==> src/rtl/signal_conflict_monitor.sv <==
// Field-side safety monitor for the intersection lamp bus: samples the 16 lamp drives, flags
// conflicting greens, illegal lamp combinations, short greens and a frozen controller.
module signal_conflict_monitor #(
  parameter int START_HOLD = 4,
  parameter int BLANK_TOL  = 2,
  parameter int MIN_GREEN  = 8,
  parameter int MAX_STUCK  = 64,
  parameter int FLASH_DIV  = 4
) (
  input  logic       CLK,
  input  logic       RESET,
  input  logic       ENABLE,
  input  logic       CLEAR,
  input  logic       GA,
  input  logic       YA,
  input  logic       RA,
  input  logic       LA,
  input  logic       GB,
  input  logic       YB,
  input  logic       RB,
  input  logic       LB,
  input  logic       GC,
  input  logic       YC,
  input  logic       RC,
  input  logic       LC,
  input  logic       RL,
  input  logic       GL,
  input  logic       RR,
  input  logic       GR,
  output logic       FAULT,
  output logic [2:0] FAULT_CODE,
  output logic       FLASH_R,
  output logic       ACTIVE
);

  localparam int HW = (START_HOLD > 0) ? $clog2(START_HOLD + 1) : 1;
  localparam int BW = (BLANK_TOL > 0) ? $clog2(BLANK_TOL + 1) : 1;
  localparam int GW = (MIN_GREEN > 0) ? $clog2(MIN_GREEN + 1) : 1;
  localparam int SW = (MAX_STUCK > 0) ? $clog2(MAX_STUCK + 1) : 1;
  localparam int FW = (FLASH_DIV > 0) ? $clog2(FLASH_DIV + 1) : 1;

  localparam logic [HW-1:0] HOLD_LAST  = HW'((START_HOLD > 0) ? START_HOLD - 1 : 0);
  localparam logic [BW-1:0] BLANK_MAX  = BW'(BLANK_TOL);
  localparam logic [GW-1:0] GREEN_MAX  = GW'(MIN_GREEN);
  localparam logic [SW-1:0] STUCK_MAX  = SW'(MAX_STUCK);
  localparam logic [FW-1:0] FLASH_LAST = FW'((FLASH_DIV > 0) ? FLASH_DIV - 1 : 0);

  typedef enum logic [1:0] {ST_STARTUP, ST_MONITOR, ST_FAULT} state_t;

  state_t             state_q, state_d;
  logic [15:0]        s_q, s_d, p_q, p_d;
  logic [HW-1:0]      hold_cnt_q, hold_cnt_d;
  logic [BW-1:0]      blank_cnt_q, blank_cnt_d;
  logic [2:0][GW-1:0] green_cnt_q, green_cnt_d;
  logic [SW-1:0]      stuck_cnt_q, stuck_cnt_d;
  logic [FW-1:0]      flash_cnt_q, flash_cnt_d;
  logic               fault_q, fault_d, flash_q, flash_d, active_q, active_d;
  logic [2:0]         code_q, code_d;

  logic [15:0] lamps;
  logic [2:0]  green_now, green_prev, short_cnt;
  logic        conflict, violation, integ_trip, short_trip, stuck_trip, any_trip;
  logic [2:0]  trip_code;

  function automatic logic one_hot3(input logic g, input logic y, input logic r);
    return (g | y | r) & ~(g & y) & ~(g & r) & ~(y & r);
  endfunction

  assign lamps = {GA, YA, RA, LA, GB, YB, RB, LB, GC, YC, RC, LC, RL, GL, RR, GR};

  // Check logic looks only at the registered samples S (s_q) and P (p_q)
  always_comb begin
    conflict   = ((s_q[15] | s_q[14]) & (s_q[11] | s_q[10] | s_q[7] | s_q[6]))
               | (s_q[2] & (s_q[15] | s_q[11]))
               | (s_q[0] & (s_q[11] | s_q[7]));
    violation  = ~one_hot3(s_q[15], s_q[14], s_q[13]) | ~one_hot3(s_q[11], s_q[10], s_q[9])
               | ~one_hot3(s_q[7], s_q[6], s_q[5]) | (s_q[3] == s_q[2]) | (s_q[1] == s_q[0]);
    integ_trip = violation && (blank_cnt_q >= BLANK_MAX);
    green_now  = {s_q[15], s_q[11], s_q[7]};
    green_prev = {p_q[15], p_q[11], p_q[7]};
    short_cnt  = '0;
    for (int i = 0; i < 3; i++) short_cnt[i] = (green_cnt_q[i] < GREEN_MAX);
    short_trip = |(green_prev & ~green_now & short_cnt);
    stuck_trip = (MAX_STUCK != 0) && (stuck_cnt_q == STUCK_MAX);
    any_trip   = conflict | integ_trip | short_trip | stuck_trip;
    if (conflict)        trip_code = 3'd1;
    else if (integ_trip) trip_code = 3'd2;
    else if (short_trip) trip_code = 3'd3;
    else                 trip_code = 3'd4;
  end

  always_comb begin
    state_d     = state_q;
    s_d         = s_q;
    p_d         = p_q;
    hold_cnt_d  = hold_cnt_q;
    blank_cnt_d = blank_cnt_q;
    green_cnt_d = green_cnt_q;
    stuck_cnt_d = stuck_cnt_q;
    flash_cnt_d = flash_cnt_q;
    fault_d     = fault_q;
    flash_d     = flash_q;
    active_d    = active_q;
    code_d      = code_q;

    // The flasher keeps running in FAULT even while the monitor is frozen
    if (state_q == ST_FAULT) begin
      if (flash_cnt_q == FLASH_LAST) begin
        flash_d     = ~flash_q;
        flash_cnt_d = '0;
      end else begin
        flash_cnt_d = flash_cnt_q + 1'b1;
      end
    end

    if (!ENABLE) begin
      s_d         = lamps;
      p_d         = s_q;
      blank_cnt_d = !violation ? '0 : (blank_cnt_q == BLANK_MAX) ? blank_cnt_q : blank_cnt_q + 1'b1;
      stuck_cnt_d = (s_q != p_q) ? '0 : (stuck_cnt_q == STUCK_MAX) ? stuck_cnt_q : stuck_cnt_q + 1'b1;
      for (int i = 0; i < 3; i++) begin
        green_cnt_d[i] = !green_now[i] ? '0 :
                         (green_cnt_q[i] == GREEN_MAX) ? green_cnt_q[i] : green_cnt_q[i] + 1'b1;
      end

      case (state_q)
        ST_STARTUP: begin
          if (hold_cnt_q >= HOLD_LAST) begin
            state_d  = ST_MONITOR;
            active_d = 1'b1;
          end else begin
            hold_cnt_d = hold_cnt_q + 1'b1;
          end
        end
        ST_MONITOR: begin
          if (any_trip) begin
            state_d     = ST_FAULT;
            fault_d     = 1'b1;
            code_d      = trip_code;
            flash_d     = 1'b1;
            flash_cnt_d = '0;
            active_d    = 1'b0;
          end
        end
        default: begin
          if (CLEAR) begin
            state_d     = ST_STARTUP;
            hold_cnt_d  = '0;
            blank_cnt_d = '0;
            green_cnt_d = '0;
            stuck_cnt_d = '0;
            flash_cnt_d = '0;
            fault_d     = 1'b0;
            flash_d     = 1'b0;
            active_d    = 1'b0;
            code_d      = 3'd0;
          end
        end
      endcase
    end
  end

  always_ff @(posedge CLK or posedge RESET) begin
    if (RESET) begin
      state_q     <= ST_STARTUP;
      s_q         <= '0;
      p_q         <= '0;
      hold_cnt_q  <= '0;
      blank_cnt_q <= '0;
      green_cnt_q <= '0;
      stuck_cnt_q <= '0;
      flash_cnt_q <= '0;
      fault_q     <= 1'b0;
      flash_q     <= 1'b0;
      active_q    <= 1'b0;
      code_q      <= 3'd0;
    end else begin
      state_q     <= state_d;
      s_q         <= s_d;
      p_q         <= p_d;
      hold_cnt_q  <= hold_cnt_d;
      blank_cnt_q <= blank_cnt_d;
      green_cnt_q <= green_cnt_d;
      stuck_cnt_q <= stuck_cnt_d;
      flash_cnt_q <= flash_cnt_d;
      fault_q     <= fault_d;
      flash_q     <= flash_d;
      active_q    <= active_d;
      code_q      <= code_d;
    end
  end

  assign FAULT      = fault_q;
  assign FAULT_CODE = code_q;
  assign FLASH_R    = flash_q;
  assign ACTIVE     = active_q;

endmodule

==> config.mk <==
export PLATFORM = asap7
export DESIGN_NAME = signal_conflict_monitor
export DESIGN_NICKNAME = d
export VERILOG_FILES = /design/src/rtl/signal_conflict_monitor.sv
export SDC_FILE = /design/constraint.sdc
export NUM_CORES = 1
export LEC_CHECK = 0
export BUFFER_PORTS_ARGS = -buffer_cell BUFx2_ASAP7_75t_R
export CAP_MARGIN = 15
export CORE_MARGIN = 1.5
export CORE_UTILIZATION = 61
export CORNER = BC
export DETAILED_ROUTE_END_ITERATION = 10
export PLACE_DENSITY_LB_ADDON = 0.3
export REMOVE_ABC_BUFFERS = 1
export SLEW_MARGIN = 20
export SYNTH_ARGS = -nofsm -noshare
export SYNTH_HDL_FRONTEND = slang
export SYNTH_SLANG_ARGS = --single-unit
==> constraint.sdc <==
# times in ps, capacitances in fF
create_clock -name CLK -period 293 [get_ports CLK]
set_clock_uncertainty 15 [all_clocks]
set_input_delay 58.6 -clock CLK [delete_from_list [all_inputs] [get_ports CLK]]
set_output_delay 58.6 -clock CLK [all_outputs]
set_load 2 [all_outputs]
==> results of run 1 <==
[sequential cells by signal, summed over array words and instances (netlist names)]
name         cells
p_q             16
s_q             16
green_cnt_q     12
stuck_cnt_q      7
FAULT_CODE       3
flash_cnt_q      3
hold_cnt_q       3
blank_cnt_q      2
ACTIVE           1
FAULT            1
FLASH_R          1
state_q          1
[synthesized netlist by cell type (all sizes together), types with 4 or more instances]
library cell and n:
AND4 10, OA21 22, OR3 17, AO221 4, OR4 6, AO32 5
AND2 27, AND3 13, INV 43, NAND2 23, OA211 5, OR2 4
AO21 36, XOR2 14, OAI21 8, AOI21 7, DFFASRHQN 66, BUF 15
NOR2 8
[cell type report]
class                           instances  area (um^2)
Tie cell                               66         2.89
Fill cell                             420         22.3
Clock buffer                           16         1.84
Timing Repair Buffer                   29         2.29
Inverter                               43         1.91
Tap cell                               66         1.92
Sequential cell                        66         25.0
Multi-Input combinational cell        223         23.2
[worst register-to-register path, stage by stage, from the launching register on]
cell         delay [ps]
DFFASRHQNx1          66
OA22x2               26
AND4x1               25
AO31x2               19
AND4x2               34
AO21x2               23
AO32x2               22
[cells by family after synthesis]
group	after synthesis	share of synthesized area (%)
compound gates	96	20.1
xor+xnor	17	5.39
buf+inv	58	6.26
flops	66	48.6
other cells	1	0.0850
simple gates	110	19.5
[metrics by stage]
stage	std cells	hold slack [ps]	instance area, um^2
floorplan	398	25.4	53.0
detailed placement	493	27.6	57.2
global placement	493	26.9	57.2
finish	509	7.09	59.0
CTS	509	6.46	59.0
global route	509	3.05	59.0
[per-layer routing]
metal | vias to the layer above | GRT usage (%)
M1 | 1291 | -
M2 | 1852 | 16.9
M3 | 204 | 15.1
M4 | 23 | 2.29
M5 | 0 | 2.44
M6 | 0 | 0
M7 | - | 0
[final timing paths]
| kind | startpoint | endpoint | slack, ps |
|---|---|---|---|
| max in group asynchronous | RESET | p_q[15]$_DFFE_PP0N_ | 184 |
| min in group asynchronous | RESET | p_q[4]$_DFFE_PP0N_ | 13 |
| min | LB | s_q[8]$_DFFE_PP0N_ | 7 |
| max | s_q[7]$_DFFE_PP0N_ | FAULT_CODE[1]$_DFFE_PP0P_ | 50 |
| max reg2reg | s_q[7]$_DFFE_PP0N_ | FAULT_CODE[1]$_DFFE_PP0P_ | 50 |
| min reg2reg | hold_cnt_q[1]$_DFFE_PP0P_ | hold_cnt_q[1]$_DFFE_PP0P_ | 27 |
[report_power, final]
group,total [mW],internal [mW],switching (mW),leakage (nW)
Clock,0.259,0.144,0.115,1.42
Combinational,0.342,0.180,0.161,18.6
Sequential,0.408,0.348,0.0607,7.45
==> impl_metrics.ini, run 1 <==
[floorplanning]
start_util_pct = 63.3
die_area_um2 = 148
die_h_um = 12.2
row_count = 33
fp.dieW_um = 12.2
io_pins = 26
core_um2 = 81.3

[clock_network]
root_buffer = BUFx2
cts_setup_buffers = 0
numCtsBuffers = 9
cts_tree = done
htree_levels = 3
clkTransAtPathRegs_ps = 24
cts_resized = 0
clock-sinks = 66
hold_buffers = 0
clk_latency_ps = 45
max-clock-path-buffers = 2

[worst_hold_path]
whs_path_depth = 2
hold_path_class = in2reg

[sta]
fmax_ghz = 4.12
grt_setup_unrepaired = false
fin_crit_ps = 243
min_period_over_period_pct = 82.9
final-hold-violation-count = 0
setup_viol = 0
worstMarginPinSlew_ps = 110
finalSetupTns_ps = 0
fin_ws_ps = 50.2
drv_slew = 0
relSlewSlack_pct = 65.5

[grt]
grt_pass1_wl_um = 1490
grt_max_degree = 73
gr-total-overflow = 0
grt.total_usage_pct = 7.51
grt_pass1_vias = 3218

[pwr]
powerDensity_nw_per_um2 = 17100
p_total_mw = 1.01
ir_drop_v = 0.00518
leakage_nw = 27.5

[setup_path]
crit_path_top_delay_cell = DFFASRHQNx1
start_kind = flip-flop
cp_data_required_time_ps = 310
cp_slowest_stage_delay_ps = 66
crit_type = reg2reg
cp_top_family = compound AO/OA/AOI/OAI gates
worstPathCellList = OA22x2 -> AND4x1 -> AO31x2 -> AND4x2 -> AO21x2 -> AO32x2
critPathBufInv = 0
rr_worst_depth = 6
endpoint_kind = flip-flop
cp_max_fo = 9
cp.depth = 6
critPathArrivalTime_ps = 260

[yosys]
avgSynthCellArea_um2 = 0.148
synthTopCellsByArea = DFFASRHQNx1 (49%), AO21x1 (6.0%), AND2x2 (4.6%), OA21x2 (4.4%), NAND2x1 (3.9%)
ys_seq_elements = 66
synth.cell_area_um2 = 51.4
synthCells = 348
synth.distinct_cells = 37
post-synth-top-area-cell = DFFASRHQNx1
ys.flop_type = DFFASRHQNx1
synth_top_area_share_pct = 48.6
ys_seq_area_share_pct = 48.6
async_flop_share_pct = 100
synth_warnings = 1

[route]
drtPass1Iterations = 4
routed_wl_um = 864
wl_m4_um = 92
top_layer_used = M5
m2Wirelength_um = 306
drtAntennaViolNets = 0
drc = 0
drt-vias-per-instance = 6.62
dr_wl_m3_um = 443
wl_per_cell_um = 1.70
drtIter0Drc = 162
via_count = 3370

[placement]
dp_hpwl_um = 632
dpl_worst_slack_ps = 57.0
gp_congestion = 0.507
io_buffers = 25

[finish]
postLayoutCoreUtil_pct = 72.6
drive_gt1_share_pct = 28.9
layout_common_cells = DFFASRHQNx1 (66), TIEHIx1 (66), INVx1 (41)
diodes = 0
nNetsFinal = 458
syn2layout_area_growth_pct = 14.7

[run]
drv_cap = 0

[status]
run_status = complete, no violations
(Power assumes the default switching activity.)
==> run 2: changes to the inputs <==
--- a/config.mk
+++ b/config.mk
@@ -8,7 +8,7 @@
 export BUFFER_PORTS_ARGS = -buffer_cell BUFx2_ASAP7_75t_R
 export CAP_MARGIN = 15
 export CORE_MARGIN = 1.5
-export CORE_UTILIZATION = 61
+export CORE_UTILIZATION = 55
 export CORNER = BC
 export DETAILED_ROUTE_END_ITERATION = 10
 export PLACE_DENSITY_LB_ADDON = 0.3
==> constraint.sdc (replaced) <==
# times in ps, capacitances in fF
create_clock -name CLK -period 205 [get_ports CLK]
set_clock_uncertainty 15 [all_clocks]
set_input_delay 41 -clock CLK [delete_from_list [all_inputs] [get_ports CLK]]
set_output_delay 41 -clock CLK [all_outputs]
set_load 2 [all_outputs]
==> run 2 against run 1 <==
- final area rose by 9.3%
- highest routed layer unchanged
- sequential power rose by 41%
- count of clock-buffer cells in the layout fell by 2
- critical path depth did not move
- combinational power rose by 68%
- wire length rose by 9.8%
- the flow now finishes with violations (setup timing)
- cell count rose by 14%
- via count rose by 9.9%
==> impl_metrics.ini, run 2 (synthesis gave the netlist of run 1 again) <==
[sta]
worstMarginPinSlew_ps = 168
grt_setup_unrepaired = true
setup_viol = 17
fmax_ghz = 4.55
relSlewSlack_pct = 47.4
drv_slew = 0
min_period_over_period_pct = 107
fin_ws_ps = -14.9
final-hold-violation-count = 0
fin_crit_ps = 220

[route]
drc = 0
wl_per_cell_um = 1.64
routed_wl_um = 949
drt-vias-per-instance = 6.41
via_count = 3704
drtAntennaViolNets = 0
drtPass1Iterations = 4
drtIter0Drc = 126

[floorplanning]
row_count = 35
start_util_pct = 56.6
io_pins = 26
die_h_um = 12.7
core_um2 = 90.8
fp.dieW_um = 12.7
die_area_um2 = 161

[setup_path]
cp_data_required_time_ps = 222
cp_max_fo = 5
endpoint_kind = flip-flop
start_kind = flip-flop
critPathArrivalTime_ps = 236
crit_type = reg2reg

[finish]
diodes = 0
stdcell_area_um2 = 64.5
layout_common_cells = DFFASRHQNx1 (66), TIEHIx1 (66), BUFx2 (60)
nNetsFinal = 524
syn2layout_area_growth_pct = 25.4
drive_gt1_share_pct = 38.4
largestRegisters = p_q x16, s_q x16, green_cnt_q x12
stdcell_count = 578

[pwr]
clkPwrFrac_pct = 22.4
ir_drop_v = 0.00807
powerDensity_nw_per_um2 = 23000
swShare_pct = 34.1
p_total_mw = 1.48
p_int_uw = 977
comb_power_share_pct = 38.8
leakage_nw = 32.0
sequentialPowerShare_pct = 38.8
p_sw_uw = 506

[placement]
io_buffers = 25
dp.cells = 537
place_area_um2 = 61.0
dp_hpwl_um = 683
gp_congestion = 0.524

[clock_network]
clock-sinks = 66
clk_latency_ps = 46
htree_levels = 3
root_buffer = BUFx2
clkTransAtPathRegs_ps = 25
numCtsBuffers = 9
cts_tree = done
max-clock-path-buffers = 2

[grt]
grt.total_usage_pct = 7.39
grt_pass1_vias = 3581
grt_pass1_wl_um = 1600
grt_max_degree = 67
gr-total-overflow = 0

[status]
run_status = complete, but fails checks
violations = setup timing

[run]
drv_cap = 0

[worst_hold_path]
hold_path_class = in2reg
==> run 2: layer usage <==
| layer | wire [um] | vias up | track usage [%] | part of all wire (%) |
|---|---|---|---|---|
| M6 | 0 | 0 | 0 | 0 |
| M3 | 504 | 191 | 15.3 | 53 |
| M4 | 74 | 30 | 2.32 | 7.8 |
| M5 | 30 | 0 | 2.49 | 3.2 |
| M1 | - | 1422 | - | - |
| M2 | 340 | 2061 | 16.0 | 36 |
| M7 | 0 | - | 0 | 0 |
==> run 2: area by class of cell <==
class,instances,area [um^2]
inverter,43,1.91
tie,66,2.89
timing repair buffer,95,7.87
fill,446,26.3
clock inverter,1,0.0729
sequential,66,25.0
tap,70,2.04
multi-input combinational,223,23.2
clock buffer,14,1.49
==> run 2: final timing paths <==
check | startpoint | end | slack (ps) | cells past startpoint
setup reg to reg | s_q[2]$_DFFE_PP0N_ | FAULT_CODE[0]$_DFFE_PP0P_ | -15 | 6
max in group asynchronous | RESET | hold_cnt_q[2]$_DFFE_PP0P_ | 110 | 4
setup / recovery | s_q[2]$_DFFE_PP0N_ | FAULT_CODE[0]$_DFFE_PP0P_ | -15 | 6
hold / removal | YB | s_q[10]$_DFFE_PP0N_ | 3 | 3
min in group asynchronous | RESET | green_cnt_q[2]$_DFFE_PP0N_ | 6 | 4
hold reg to reg | s_q[4]$_DFFE_PP0N_ | p_q[4]$_DFFE_PP0N_ | 25 | 1
==> run 2: timing repair <==
item | 4_1_cts | 5_1_grt
endpoints found under the hold margin | 16 | 21
pin swaps | 12 | 9
setup endpoints to repair | 17 | 17
hold buffers | 17 | 8
gates resized for setup | 1 | 1
setup buffers | 0 | 1
cloned | 0 | 0
==> run 2: per-stage QoR <==
stage | utilization, % | hold WS (ps) | setup slack, ps | setup TNS (ps)
final | 71.0 | 3.09 | -14.9 | -170
after global routing | 71.0 | 0.338 | -18.3 | -232
after CTS | 70.2 | 0.784 | -15.0 | -189
after detailed placement | 67.1 | 27.4 | -15.4 | -171
after global placement | 67.1 | 26.8 | -11.6 | -129
after floorplan | - | 25.4 | -29.5 | -247
==> run 2: power groups by stage <==
stage               clock network [mW]  logic (mW)  registers, mW
floorplan                            0       0.400          0.594
global placement                     0       0.551          0.584
detailed placement                   0       0.559          0.587
CTS                              0.334       0.567          0.575
global route                     0.350       0.600          0.581
finish                           0.332       0.575          0.576
==> run 2: critical path, cell delays in order, from the launching register on <==
cell	delay, ps
DFFASRHQNx1	58
XOR2x1	20
AND4x1	28
AO31x2	18
AND4x2	25
AO21x2	19
AO32x2	21
==> run 3: changes to the inputs <==
--- a/config.mk
+++ b/config.mk
@@ -11,6 +11,7 @@
 export CORE_UTILIZATION = 55
 export CORNER = BC
 export DETAILED_ROUTE_END_ITERATION = 10
+export GPL_TIMING_DRIVEN = 0
 export PLACE_DENSITY_LB_ADDON = 0.3
 export REMOVE_ABC_BUFFERS = 1
 export SLEW_MARGIN = 20
==> run 3 against run 2 <==
- the run still ends with setup timing unresolved
- wire length down 7.1%
- register-to-register slack worse by 3 ps
- clock power about the same
- cell count down 2.1%
- core utilization down 1.2 points
- power down 2.3%
- die area unchanged
- flip-flop and latch count unchanged
- worst hold slack better by 3.4 ps
- combinational power down 5.6%
- sequential share of layout area up 0.69 points
- largest cell class unchanged
- largest power group unchanged
- highest routed layer unchanged
==> impl_metrics.ini, run 3 (synthesis gave the netlist of run 1 again) <==
[status]
run_status = complete, but fails checks
violations = setup timing

[setup_path]
start_kind = primary input
crit_type = in2reg
cp_data_required_time_ps = 232
rr_startpoint = s_q[7]$_DFFE_PP0N_
endpoint_kind = flip-flop
r2r_end = flash_cnt_q[0]$_DFF_PP0_
ff2ff_setup_slack_ps = -18
rr_worst_depth = 6
cp_max_fo = 74
critPathArrivalTime_ps = 263

[pwr]
ir_drop_v = 0.00918
leakage_nw = 30.7
powerDensity_nw_per_um2 = 22800

[floorplanning]
row_count = 35
core_um2 = 90.8
fp.dieW_um = 12.7
die_h_um = 12.7
die_area_um2 = 161
io_pins = 26
start_util_pct = 56.6

[run]
drv_cap = 0

[sta]
drv_slew = 0
grt_setup_unrepaired = true
fmax_ghz = 4.23
final-hold-violation-count = 0
setup_viol = 17
min_period_over_period_pct = 115
fin_crit_ps = 237
fin_ws_ps = -31.7
relSlewSlack_pct = 56.4
worstMarginPinSlew_ps = 140

[clock_network]
htree_levels = 3
clk_latency_ps = 47
max-clock-path-buffers = 2
clock-sinks = 66
numCtsBuffers = 9
cts_tree = done
root_buffer = BUFx2
clkTransAtPathRegs_ps = 25

[placement]
place_area_um2 = 57.2
gp_congestion = 0.512
io_buffers = 25
dp_hpwl_um = 581
dp.cells = 494

[grt]
grt_pass1_vias = 3411
grt_max_degree = 75
grt_pass1_wl_um = 1510
grt.total_usage_pct = 6.91
gr-total-overflow = 0

[finish]
stdcell_count = 566
diodes = 0
stdcell_area_um2 = 63.4
syn2layout_area_growth_pct = 23.2
largestRegisters = p_q x16, s_q x16, green_cnt_q x12
layout_common_cells = DFFASRHQNx1 (66), TIEHIx1 (66), BUFx2 (66)
nNetsFinal = 511
drive_gt1_share_pct = 37.3

[worst_hold_path]
hold_path_class = in2reg
whs_path_depth = 3
holdPathEnd = hold_cnt_q[1]$_DFFE_PP0P_
holdCritStartpoint = CLEAR

[route]
drtPass1Iterations = 4
drc = 0
drt-vias-per-instance = 6.36
drtIter0Drc = 122
wl_per_cell_um = 1.56
via_count = 3601
routed_wl_um = 882
drtAntennaViolNets = 0
[run 3: cell types whose count changed in the layout (fill, tap and decap cells not counted), moves of 2 or more]
cell / delta
BUFx8: -3
INVx1: -2
BUFx2: +6
BUFx3: -18
BUFx6f: -3
INVx5: +2
INVx4: +2
[run 3: what timing repair did]
action / in CTS / in global routing
pin swaps: 16 / 4
resized for setup: 11 / 1
hold endpoints to repair: 24 / 6
hold buffers: 27 / 6
setup endpoints to repair: 48 / 19
setup buffers: 19 / 4
[run 3: worst max path at each step]
stage	endpoint	cells after the start	slack, ps	from
global placement	FAULT_CODE[0]$_DFFE_PP0P_	6	-202	ENABLE
finish	FAULT_CODE[0]$_DFFE_PP0P_	6	-32	ENABLE
floorplan	flash_cnt_q[2]$_DFF_PP0_	5	-30	ENABLE
CTS	flash_cnt_q[0]$_DFF_PP0_	6	-18	s_q[6]$_DFFE_PP0N_
detailed placement	FAULT_CODE[0]$_DFFE_PP0P_	6	-208	ENABLE
global route	FAULT_CODE[1]$_DFFE_PP0P_	6	-23	s_q[7]$_DFFE_PP0N_
[run 3: cell type report]
cell class	count	area, um^2
fill	498	27.4
sequential	66	25.0
multi-input combinational	223	23.2
timing repair buffer	82	6.69
tie	66	2.89
tap	70	2.04
inverter	43	1.98
clock buffer	11	1.12
clock inverter	5	0.423
[run 3: report_power, final]
group	internal, mW	total, mW	switching, mW
clock	0.140	0.329	0.189
sequential	0.497	0.576	0.0791
combinational	0.294	0.543	0.249
[run 3: metal layers]
layer	up-vias	routed length, um	track usage, %
M1	1398	-	-
M2	2000	327	15.1
M6	0	0	0
M7	-	0	0
M3	180	455	14.3
M5	0	27	2.36
M4	23	71	2.00
[run 3: stage by stage]
stage / util, % / hold slack, ps / setup WS [ps] / TNS [ps] / power (mW)
3_5_place_dp: 62.9 / 27.6 / -208 / -6157 / 1.08
2_1_floorplan: - / 25.4 / -29.5 / -247 / 0.994
5_1_grt: 69.8 / 3.41 / -22.9 / -310 / 1.50
6_report: 69.8 / 6.51 / -31.7 / -291 / 1.45
4_1_cts: 68.9 / 0.0897 / -17.6 / -226 / 1.44
3_3_place_gp: 62.6 / 26.6 / -202 / -6404 / 1.07
[run 3: critical path, stage by stage]
cell     delay [ps]
BUFx6f           21
INVx5            48
OAI21x1          28
AO21x1           30
AO21x2           26
AO32x2           27
